==> config.mk <==
export PLATFORM = asap7
export DESIGN_NAME = writeback_stage
export DESIGN_NICKNAME = d
export VERILOG_FILES = /design/src/rtl/writeback_stage.sv
export SDC_FILE = /design/constraint.sdc
export NUM_CORES = 1
export LEC_CHECK = 0
export ABC_AREA = 1
export BUFFER_PORTS_ARGS = -buffer_cell BUFx4_ASAP7_75t_R
export CAP_MARGIN = 5
export CORE_AREA = 3 3 21 15.8
export CORNER = TC
export CTS_CLUSTER_DIAMETER = 5
export DETAILED_ROUTE_END_ITERATION = 12
export DIE_AREA = 0 0 24 18.8
export PLACE_DENSITY = 0.95
export SKIP_CTS_REPAIR_TIMING = 1
export SLEW_MARGIN = 0
export SYNTH_ARGS = -nofsm -noshare
export SYNTH_HDL_FRONTEND = slang
export SYNTH_SLANG_ARGS = --single-unit
==> constraint.sdc <==
# times in ps, capacitances in fF
create_clock -name clk -period 760 [get_ports clk]
set_input_delay 152 -clock clk [delete_from_list [all_inputs] [get_ports clk]]
set_output_delay 152 -clock clk [all_outputs]
set_load 2 [all_outputs]
==> src/rtl/writeback_stage.sv <==
// WB stage: selects ALU/load/FPU result, drives int/FP regfile write ports, keeps a bypass copy and retire counters.
// Latency: data and write enables are combinational; bypass copy and counters update on the next rising edge. No backpressure.
module writeback_stage #(
  parameter int XLEN  = 32,
  parameter int CNT_W = 32
) (
  input  logic             clk,
  input  logic             rst,
  input  logic [XLEN-1:0]  alu_result_wb,
  input  logic [XLEN-1:0]  mem_rdata_wb,
  input  logic [XLEN-1:0]  fpu_result_wb,
  input  logic             mem_to_reg_wb,
  input  logic             fp_op_wb,
  input  logic             reg_write_wb,
  input  logic [4:0]       rd_addr_wb,
  output logic [XLEN-1:0]  wb_data,
  output logic             int_we,
  output logic             fp_we,
  output logic [4:0]       wb_rd_addr,
  output logic             fwd_valid,
  output logic             fwd_is_fp,
  output logic [4:0]       fwd_rd,
  output logic [XLEN-1:0]  fwd_data,
  output logic [CNT_W-1:0] cnt_alu,
  output logic [CNT_W-1:0] cnt_mem,
  output logic [CNT_W-1:0] cnt_fpu
);

  // Load data wins over FPU so that FLW retires the loaded word into the FP file.
  always_comb begin
    wb_data = alu_result_wb;
    if (mem_to_reg_wb) begin
      wb_data = mem_rdata_wb;
    end else if (fp_op_wb) begin
      wb_data = fpu_result_wb;
    end
  end

  assign wb_rd_addr = rd_addr_wb;
  assign int_we     = reg_write_wb & ~fp_op_wb & (rd_addr_wb != 5'd0);
  assign fp_we      = reg_write_wb & fp_op_wb;

  always_ff @(posedge clk) begin
    if (rst) begin
      fwd_valid <= 1'b0;
      fwd_is_fp <= 1'b0;
      fwd_rd    <= 5'd0;
      fwd_data  <= '0;
    end else if (int_we | fp_we) begin
      fwd_valid <= 1'b1;
      fwd_is_fp <= fp_we;
      fwd_rd    <= rd_addr_wb;
      fwd_data  <= wb_data;
    end else begin
      fwd_valid <= 1'b0;
    end
  end

  // Writes to x0 still count as retired, so counting keys off reg_write_wb alone.
  always_ff @(posedge clk) begin
    if (rst) begin
      cnt_alu <= '0;
      cnt_mem <= '0;
      cnt_fpu <= '0;
    end else if (reg_write_wb) begin
      if (mem_to_reg_wb) begin
        cnt_mem <= cnt_mem + CNT_W'(1);
      end else if (fp_op_wb) begin
        cnt_fpu <= cnt_fpu + CNT_W'(1);
      end else begin
        cnt_alu <= cnt_alu + CNT_W'(1);
      end
    end
  end

endmodule

==> impl_metrics.yaml, run 1 <==
status:
  status: "finished clean"
timing:
  max_freq_mhz: 1700
  finalSetupViolCount: 0
  worst-slew-pin-transition_ps: 279
  period_needed_ps: 589
  drv_slew: 0
  skew_ps: 5.73
  relSlewSlack: 0.128
  holdWs_ps: 64.7
  hold_viol: 0
  period_share: 0.775
  fin_setup_tns_ps: 0
  rsz0062_at_grt: "no"
critical_path:
  crit_chain: "BUFx4 -> INVx1 -> OA211x2 -> AO21x1 -> BUFx4"
  path_delay_family: "buffers and inverters"
  cp_common_cell: "BUFx4"
  crit_type: "input pin to primary output"
  required_ps: 608
  cpPeakStageDelay_ps: 111
  critPathCaptureType: "primary output"
  critPathLaunchType: "input pin"
  path_max_fanout: 35
  cp_slowest_cell: "INVx1"
  worst-path-buf-inv: 3
  worst_ep_arrival_time_ps: 437
layout:
  fillers: 1089
  nets: 1492
  diodes: 0
  area_growth_pct: 25.1
  drive_gt1_frac: 0.382
clock_network:
  root_buffer: "BUFx4"
  cts_tree: "built"
  cts_sinks: 135
  clk_latency_ps: 85
  cts_buffer_depth: 2
  cts.htree.levels: 4
  cts.clk_slew.worst_paths_ps: 14
  cts_made_buffers: 17
global_routing:
  grt-ovfl-total: 0
  grt_pass1_wl_um: 5610
  grt_max_degree: 61
  grt_pass1_vias: 10100
  track_usage: 0.0998
yosys:
  synth.avg_cell_area_um2: 0.115
  syn_area_um2: 131
  synth_fp_nets: 1246
  ys_async_sr_fraction: 0
  synth_ff_type: "DFFHQNx1"
  synth-seq-cells: 135
  ys_seq_area_frac: 0.301
  yosys_warnings: 1
  syn_inst: 1140
  synth_cell_type_count: 34
drt:
  first_pass_iters: 4
  m4WireLength_um: 543
  m2Wirelength_um: 1150
  drc: 0
  dr_wl_m3_um: 1770
  final_antenna_net_count: 0
  routed_wl_um: 3840
  viasPerCell: 7.13
  vias: 10600
  wl_per_cell_um: 2.58
  drt_iter0_markers: 197
pwr:
  power_density_nw_per_um2: 3430
  power.leakage_nw: 154
  ir_worst_vdd_v: 0.00166
floorplanning:
  die_w_um: 24
  die_h_um: 18.8
  core_um2: 223
  die_area_um2: 451
  rows: 46
  initial_utilization: 0.588
  io_pins: 280
placement:
  portBuffers: 279
  routabilityCongestion: 0.586
  place_hpwl_um: 3180
min_path:
  holdCritPathClass: "register to register"
run:
  cap_violations: 0
## path summary, 6_finish.rpt
check | end | depth (start not counted) | slack, ps | start
worst max-delay path | wb_data[31] | 5 | 171 | fp_op_wb
worst min-delay path | cnt_mem[12] | 1 | 65 | cnt_mem[12]
worst max register to register | cnt_alu[10] | 7 | 476 | cnt_alu[0]
worst min register to register | cnt_mem[12] | 1 | 65 | cnt_mem[12]
## stage by stage
| step | util | setup slack [ps] | power [mW] | instances | instance area [um2] |
|---|---|---|---|---|---|
| global route | 0.736 | 167 | 0.571 | 1490 | 164 |
| finish | 0.736 | 171 | 0.562 | 1490 | 164 |
| global placement | 0.708 | 186 | 0.316 | 1459 | 158 |
| detailed placement | 0.708 | 185 | 0.317 | 1459 | 158 |
| floorplan | - | 323 | 0.279 | 1140 | 131 |
| CTS | 0.736 | 184 | 0.563 | 1490 | 164 |
## synth_stat cells, drive strengths merged, types with 25 or more instances
cell / instances / share of area
NOR3: 25 / 0.031
NOR2: 172 / 0.12
AOI21: 79 / 0.070
NAND2: 139 / 0.098
OR2: 36 / 0.024
OA21: 54 / 0.042
DFFHQN: 135 / 0.30
BUF: 56 / 0.037
AND2: 53 / 0.036
AO21: 46 / 0.031
AND3: 31 / 0.022
INV: 184 / 0.062
OA211: 39 / 0.035
OAI21: 49 / 0.044
## power breakdown
group          internal (mW)  total, mW  leakage, nW  switching [mW]
combinational         0.0475     0.0872          115          0.0396
clock                  0.166      0.251         9.17          0.0857
sequential             0.219      0.223         29.8         0.00462
## state kept, by name, summed over array words and instances (netlist names)
register   cells
cnt_mem       32
fwd_valid      1
cnt_fpu       32
fwd_data      32
cnt_alu       32
fwd_is_fp      1
fwd_rd         5
## layout make-up
| class | count | area [um2] | area share |
|---|---|---|---|
| Timing Repair Buffer | 283 | 28.8 | 0.176 |
| Clock inverter | 1 | 0.0729 | 0.000445 |
| Inverter | 184 | 8.15 | 0.0497 |
| Multi-Input combinational cell | 765 | 78.6 | 0.480 |
| Sequential cell | 135 | 39.4 | 0.240 |
| Tap cell | 92 | 2.68 | 0.0164 |
| Clock buffer | 30 | 6.11 | 0.0373 |
## routing by layer
metal	part of all wire	up-vias	track usage
M1	-	4098	-
M2	0.30	5532	0.178
M3	0.46	766	0.196
M4	0.14	230	0.0596
M5	0.097	2	0.0571
M6	0	0	0
M7	0	-	0
## logic make-up (layout without fill, tap and decap cells)
logic type                count (synthesis)  in the layout  share of synthesized area
buffers and inverters                   240            498                     0.0987
DFF                                     135            135                      0.301
AOI/OAI and AO/OA                       272            272                      0.229
and+or+nand+nor                         491            491                      0.370
xor gates and xnor gates                  2              2                    0.00245
## cells in the final DEF (no fill, tap or decap), types with 25 or more instances in the layout
cell,synthesis,final
DFFHQNx1,135,135
NOR2x1,159,159
BUFx4,0,280
AND3x1,29,29
NOR3x1,25,25
NAND2x1,128,128
OA211x2,39,39
AND2x2,51,51
OAI21x1,49,49
AOI21x1,79,79
INVx1,179,178
OR2x2,36,36
OA21x2,54,54
AO21x1,46,46
Power figures use the tool's default switching activity.
==> inputs of run 2 (changes only) <==
--- a/config.mk
+++ b/config.mk
@@ -5,15 +5,15 @@
 export SDC_FILE = /design/constraint.sdc
 export NUM_CORES = 1
 export LEC_CHECK = 0
-export ABC_AREA = 1
+export ABC_AREA = 0
 export BUFFER_PORTS_ARGS = -buffer_cell BUFx4_ASAP7_75t_R
 export CAP_MARGIN = 5
-export CORE_AREA = 3 3 21 15.8
+export CORE_AREA = 3 3 21.2 16
 export CORNER = TC
 export CTS_CLUSTER_DIAMETER = 5
 export DETAILED_ROUTE_END_ITERATION = 12
-export DIE_AREA = 0 0 24 18.8
-export PLACE_DENSITY = 0.95
+export DIE_AREA = 0 0 24.2 19
+export PLACE_DENSITY = 0.88
 export SKIP_CTS_REPAIR_TIMING = 1
 export SLEW_MARGIN = 0
 export SYNTH_ARGS = -nofsm -noshare
==> constraint.sdc (replaced) <==
# times in ps, capacitances in fF
create_clock -name clk -period 535 [get_ports clk]
set_input_delay 107 -clock clk [delete_from_list [all_inputs] [get_ports clk]]
set_output_delay 107 -clock clk [all_outputs]
set_load 2 [all_outputs]
==> impl_metrics.yaml, run 2 <==
status:
  status: "finished clean"
clock_network:
  cts_made_buffers: 17
  cts_sinks: 135
  cts.clk_slew.worst_paths_ps: 16
  cts_buffer_depth: 2
  root_buffer: "BUFx4"
  clk_latency_ps: 84
  cts.htree.levels: 4
  cts_tree: "built"
critical_path:
  worstReg2RegEnd: "cnt_alu[8]"
  worst_ep_arrival_time_ps: 336
  required_ps: 428
  r2r_cells: 6
  critPathCaptureType: "primary output"
  r2r_slack_ps: 187
  cp-endpoint: "wb_data[25]"
  crit_type: "input pin to primary output"
  r2r-start: "cnt_alu[1]"
  critPathLaunchType: "input pin"
  path_max_fanout: 39
  critPathLaunch: "mem_to_reg_wb"
global_routing:
  grt_max_degree: 47
  grt_pass1_vias: 8318
  m3_usage: 0.147
  grt_util_m4: 0.0505
  grt_pass1_wl_um: 4970
  top_usage_layer: "M2"
  use_m2: 0.196
  track_usage: 0.0862
  grt-ovfl-total: 0
layout:
  final_cell_mix: "BUFx4 (280), AND2x2 (170), INVx1 (139)"
  diodes: 0
  nets: 1294
  area_growth_pct: 30.3
  layout_commonest_cell: "BUFx4"
  drive_gt1_frac: 0.500
pwr:
  ir_worst_vdd_v: 0.00229
  cell_internal_pwr_mw: 0.574
  p_sw_mw: 0.176
  swShare: 0.235
  pwr-share-clk: 0.432
  power.leakage_nw: 156
  power_frac_seq: 0.415
  power_density_nw_per_um2: 5230
  p_comb_frac: 0.153
yosys:
  synthTopCellsByCount: "AND2x2 (170), INVx1 (140), DFFHQNx1 (135)"
  post-synth-top-count-cell: "AND2x2"
  synth.avg_cell_area_um2: 0.117
  syn_inst: 937
  ys_seq_area_frac: 0.358
  yosys_warnings: 1
  synth_ff_type: "DFFHQNx1"
  synth-seq-cells: 135
  syn_area_um2: 110
  synth_fp_nets: 1043
  netlist.area_leader.share: 0.358
  ys_async_sr_fraction: 0
  synth_cell_type_count: 26
  synth_area_leaders: "DFFHQNx1 (36%), AND2x2 (14%), OR3x1 (5.8%)"
  synth_area_leader_cell: "DFFHQNx1"
floorplanning:
  die_area_um2: 460
  initial_utilization: 0.478
  die_w_um: 24.2
  io_pins: 280
  core_um2: 230
  die_h_um: 19
  rows: 47
timing:
  holdWs_ps: 63.8
  period_needed_ps: 443
  max_freq_mhz: 2260
  period_share: 0.829
  relSlewSlack: 0.473
  skew_ps: 5.18
  drv_slew: 0
  fin_setup_tns_ps: 0
  finalSetupViolCount: 0
  worst-slew-pin-transition_ps: 169
  hold_viol: 0
  timing.final.ws_setup_ps: 91.6
  rsz0062_at_grt: "no"
drt:
  final_antenna_net_count: 0
  dr_wl_m3_um: 1380
  routed_wl_um: 3410
  drc: 0
  vias: 9178
  m4WireLength_um: 495
  drt_iter0_markers: 191
  viasPerCell: 7.09
  wl_per_cell_um: 2.64
  m2Wirelength_um: 1350
  first_pass_iters: 4
placement:
  portBuffers: 279
  post-place-ws_ps: 99.0
  routabilityCongestion: 0.604
  place_hpwl_um: 2760
run:
  cap_violations: 0
min_path:
  hold_start: "rd_addr_wb[4]"
  holdCritPathClass: "input pin to register"
==> run 2: cell count changes after synthesis, sizes merged, moves of 17 or more <==
cell   previous run  this run
INV             184       140
OAI21            49        32
OA211            39         7
XNOR2             0        42
NOR3             25         4
OR5               0        23
OR4               3        48
AND2             53       170
NAND3            18         0
AO21             46        66
NAND2           139        15
AOI21            79        12
OR3               7        74
NOR2            172        13
==> run 2: worst min-delay path by stage <==
stage                             end  cells after the start  slack [ps]
after global placement    cnt_fpu[31]                      2          69
after detailed placement   cnt_fpu[3]                      2          71
after CTS                   fwd_rd[4]                      2          61
after global routing        fwd_rd[3]                      2          58
final                       fwd_rd[4]                      2          64
after floorplan           cnt_fpu[31]                      2          67
==> run 2: layout make-up <==
| cell class | instances | area [um2] |
|---|---|---|
| fill | 1151 | 86.9 |
| multi-input combinational | 609 | 60.4 |
| sequential | 135 | 39.4 |
| timing repair buffer | 285 | 29.1 |
| inverter | 140 | 6.15 |
| clock buffer | 26 | 5.04 |
| tap | 94 | 2.74 |
| clock inverter | 6 | 0.569 |
==> run 2: routing by layer <==
layer,up-vias,share of wire
M1,3570,-
M2,4772,0.40
M3,691,0.40
M4,145,0.15
M5,0,0.056
M6,0,0
M7,-,0
==> run 2: cells by family (layout without fill, tap and decap cells) <==
group | count (synthesis) | in the layout | share of synthesized area
AOI/OAI and AO/OA | 157 | 157 | 0.144
and+or+nand+nor | 410 | 410 | 0.343
buffers and inverters | 193 | 457 | 0.0927
DFF | 135 | 135 | 0.358
xor gates and xnor gates | 42 | 42 | 0.0622
==> run 2: power groups by stage <==
stage	sequential, mW	clock [mW]	combinational (mW)
floorplan	0.320	0	0.0650
global placement	0.320	0	0.115
detailed placement	0.320	0	0.115
global route	0.311	0.336	0.120
CTS	0.311	0.326	0.116
finish	0.311	0.324	0.115
==> run 2: worst max-delay path, stage by stage <==
cell and delay [ps]:
BUFx4 37, INVx1 48, BUFx3 50, AO21x1 37, BUFx4 30
==> run 2: metrics by stage <==
step / power [mW] / instances / cell area [um2] / utilization
after floorplan: 0.385 / 937 / 110 / -
after global placement: 0.435 / 1263 / 138 / 0.598
after detailed placement: 0.436 / 1263 / 138 / 0.598
after CTS: 0.753 / 1295 / 143 / 0.623
after global routing: 0.767 / 1295 / 143 / 0.623
final: 0.750 / 1295 / 143 / 0.623
==> inputs of run 3 (changes only) <==
==> constraint.sdc (replaced) <==
# times in ps, capacitances in fF
create_clock -name clk -period 400 [get_ports clk]
set_input_delay 80 -clock clk [delete_from_list [all_inputs] [get_ports clk]]
set_output_delay 80 -clock clk [all_outputs]
set_load 2 [all_outputs]
==> impl_metrics.yaml, run 3 (same netlist as run 2, synthesis figures left out) <==
status:
  status: "finished clean"
layout:
  diodes: 0
  final_cell_mix: "BUFx4 (280), AND2x2 (170), INVx1 (139)"
  nets: 1302
  layout_commonest_cell: "BUFx4"
  area_growth_pct: 30.6
  fillers: 1165
  drive_gt1_frac: 0.502
  postLayoutCellArea_um2: 144
clock_network:
  cts_tree: "built"
  cts_buffer_depth: 2
  clk_latency_ps: 83
  cts_sinks: 135
  cts.clk_slew.worst_paths_ps: 15
  root_buffer: "BUFx4"
  cts.htree.levels: 4
  cts_made_buffers: 17
global_routing:
  track_usage: 0.0866
  grt_pass1_vias: 8362
  grt_pass1_wl_um: 4970
  grt_max_degree: 57
  grt-ovfl-total: 0
floorplanning:
  io_pins: 280
  core_um2: 230
  die_area_um2: 460
  rows: 47
  initial_utilization: 0.478
  die_h_um: 19
  die_w_um: 24.2
timing:
  finalSetupViolCount: 0
  period_needed_ps: 354
  hold_viol: 0
  fin_setup_tns_ps: 0
  period_share: 0.884
  skew_ps: 4.95
  drv_slew: 0
  relSlewSlack: 0.638
  max_freq_mhz: 2830
  worst-slew-pin-transition_ps: 116
  rsz0062_at_grt: "no"
drt:
  final_antenna_net_count: 0
  routed_wl_um: 3430
  dr_wl_m3_um: 1380
  first_pass_iters: 4
  wl_per_cell_um: 2.64
  drt_iter0_markers: 212
  viasPerCell: 7.14
  m4WireLength_um: 558
  m2Wirelength_um: 1300
  drc: 0
  vias: 9296
run:
  cap_violations: 0
pwr:
  p_sw_mw: 0.228
  swShare: 0.233
  cell_internal_pwr_mw: 0.751
  power.leakage_nw: 156
  power_frac_seq: 0.425
  ir_worst_vdd_v: 0.00282
  power_density_nw_per_um2: 6810
  p_comb_frac: 0.158
  pwr-share-clk: 0.417
placement:
  routabilityCongestion: 0.580
  portBuffers: 279
  placed_area_um2: 139
  place_hpwl_um: 2790
critical_path:
  worst_ep_arrival_time_ps: 274
  crit_type: "input pin to primary output"
  required_ps: 320
  path_max_fanout: 21
  r2r_cells: 6
  critPathLaunchType: "input pin"
  r2r-start: "cnt_mem[0]"
  critPathCaptureType: "primary output"
  critPathLaunch: "fp_op_wb"
min_path:
  holdCritPathClass: "input pin to register"
  holdPathStages: 2
  hold_start: "rd_addr_wb[3]"
[run 3: cell count changes in the layout (fill, tap and decap cells not counted)]
cell	before	now
INVx5	3	1
BUFx3	5	12
BUFx4f	3	0
BUFx2	1	5
INVx3	3	5
BUFx10	20	19
BUFx6f	1	2
INVx6	1	0
[run 3: final timing paths]
kind	end	slack, ps
setup / recovery	wb_data[12]	46
hold / removal	fwd_rd[3]	38
setup reg to reg	cnt_mem[15]	60
hold reg to reg	cnt_fpu[3]	70
[run 3: area by class of cell]
class / instances / area [um2] / share of cell area
tap: 94 / 2.74 / 0.0191
clock inverter: 5 / 0.394 / 0.00274
sequential: 135 / 39.4 / 0.274
timing repair buffer: 293 / 29.8 / 0.208
inverter: 140 / 6.15 / 0.0428
multi-input combinational: 609 / 60.4 / 0.421
clock buffer: 26 / 4.78 / 0.0333
[run 3: power by group through the flow]
stage	clock network, mW	registers [mW]	logic (mW)
final	0.408	0.416	0.155
after global routing	0.426	0.416	0.161
after CTS	0.411	0.416	0.156
after detailed placement	0	0.428	0.156
after global placement	0	0.428	0.154
after floorplan	0	0.428	0.0869
[run 3: per-stage QoR]
stage,utilization,power [mW],setup WS [ps],cells,hold slack (ps)
2_1_floorplan,-,0.515,99.3,937,67.1
3_3_place_gp,0.602,0.583,42.2,1271,69.4
3_5_place_dp,0.602,0.584,37.6,1271,70.4
4_1_cts,0.624,0.983,53.8,1302,34.9
5_1_grt,0.624,1.00,42.7,1302,30.9
6_report,0.624,0.979,46.4,1302,37.6
[run 3: critical path, cell delays in order]
cell    delay, ps
BUFx4          36
BUFx3          38
AND2x2         29
AO21x1         24
AO21x1         25
BUFx4          30
[run 3: per-layer routing]
layer | vias up | GRT usage | part of all wire
M6 | 0 | 0 | 0
M1 | 3584 | - | -
M4 | 148 | 0.0547 | 0.16
M5 | 0 | 0.0317 | 0.057
M7 | - | 0 | 0
M2 | 4800 | 0.196 | 0.38
M3 | 764 | 0.145 | 0.40
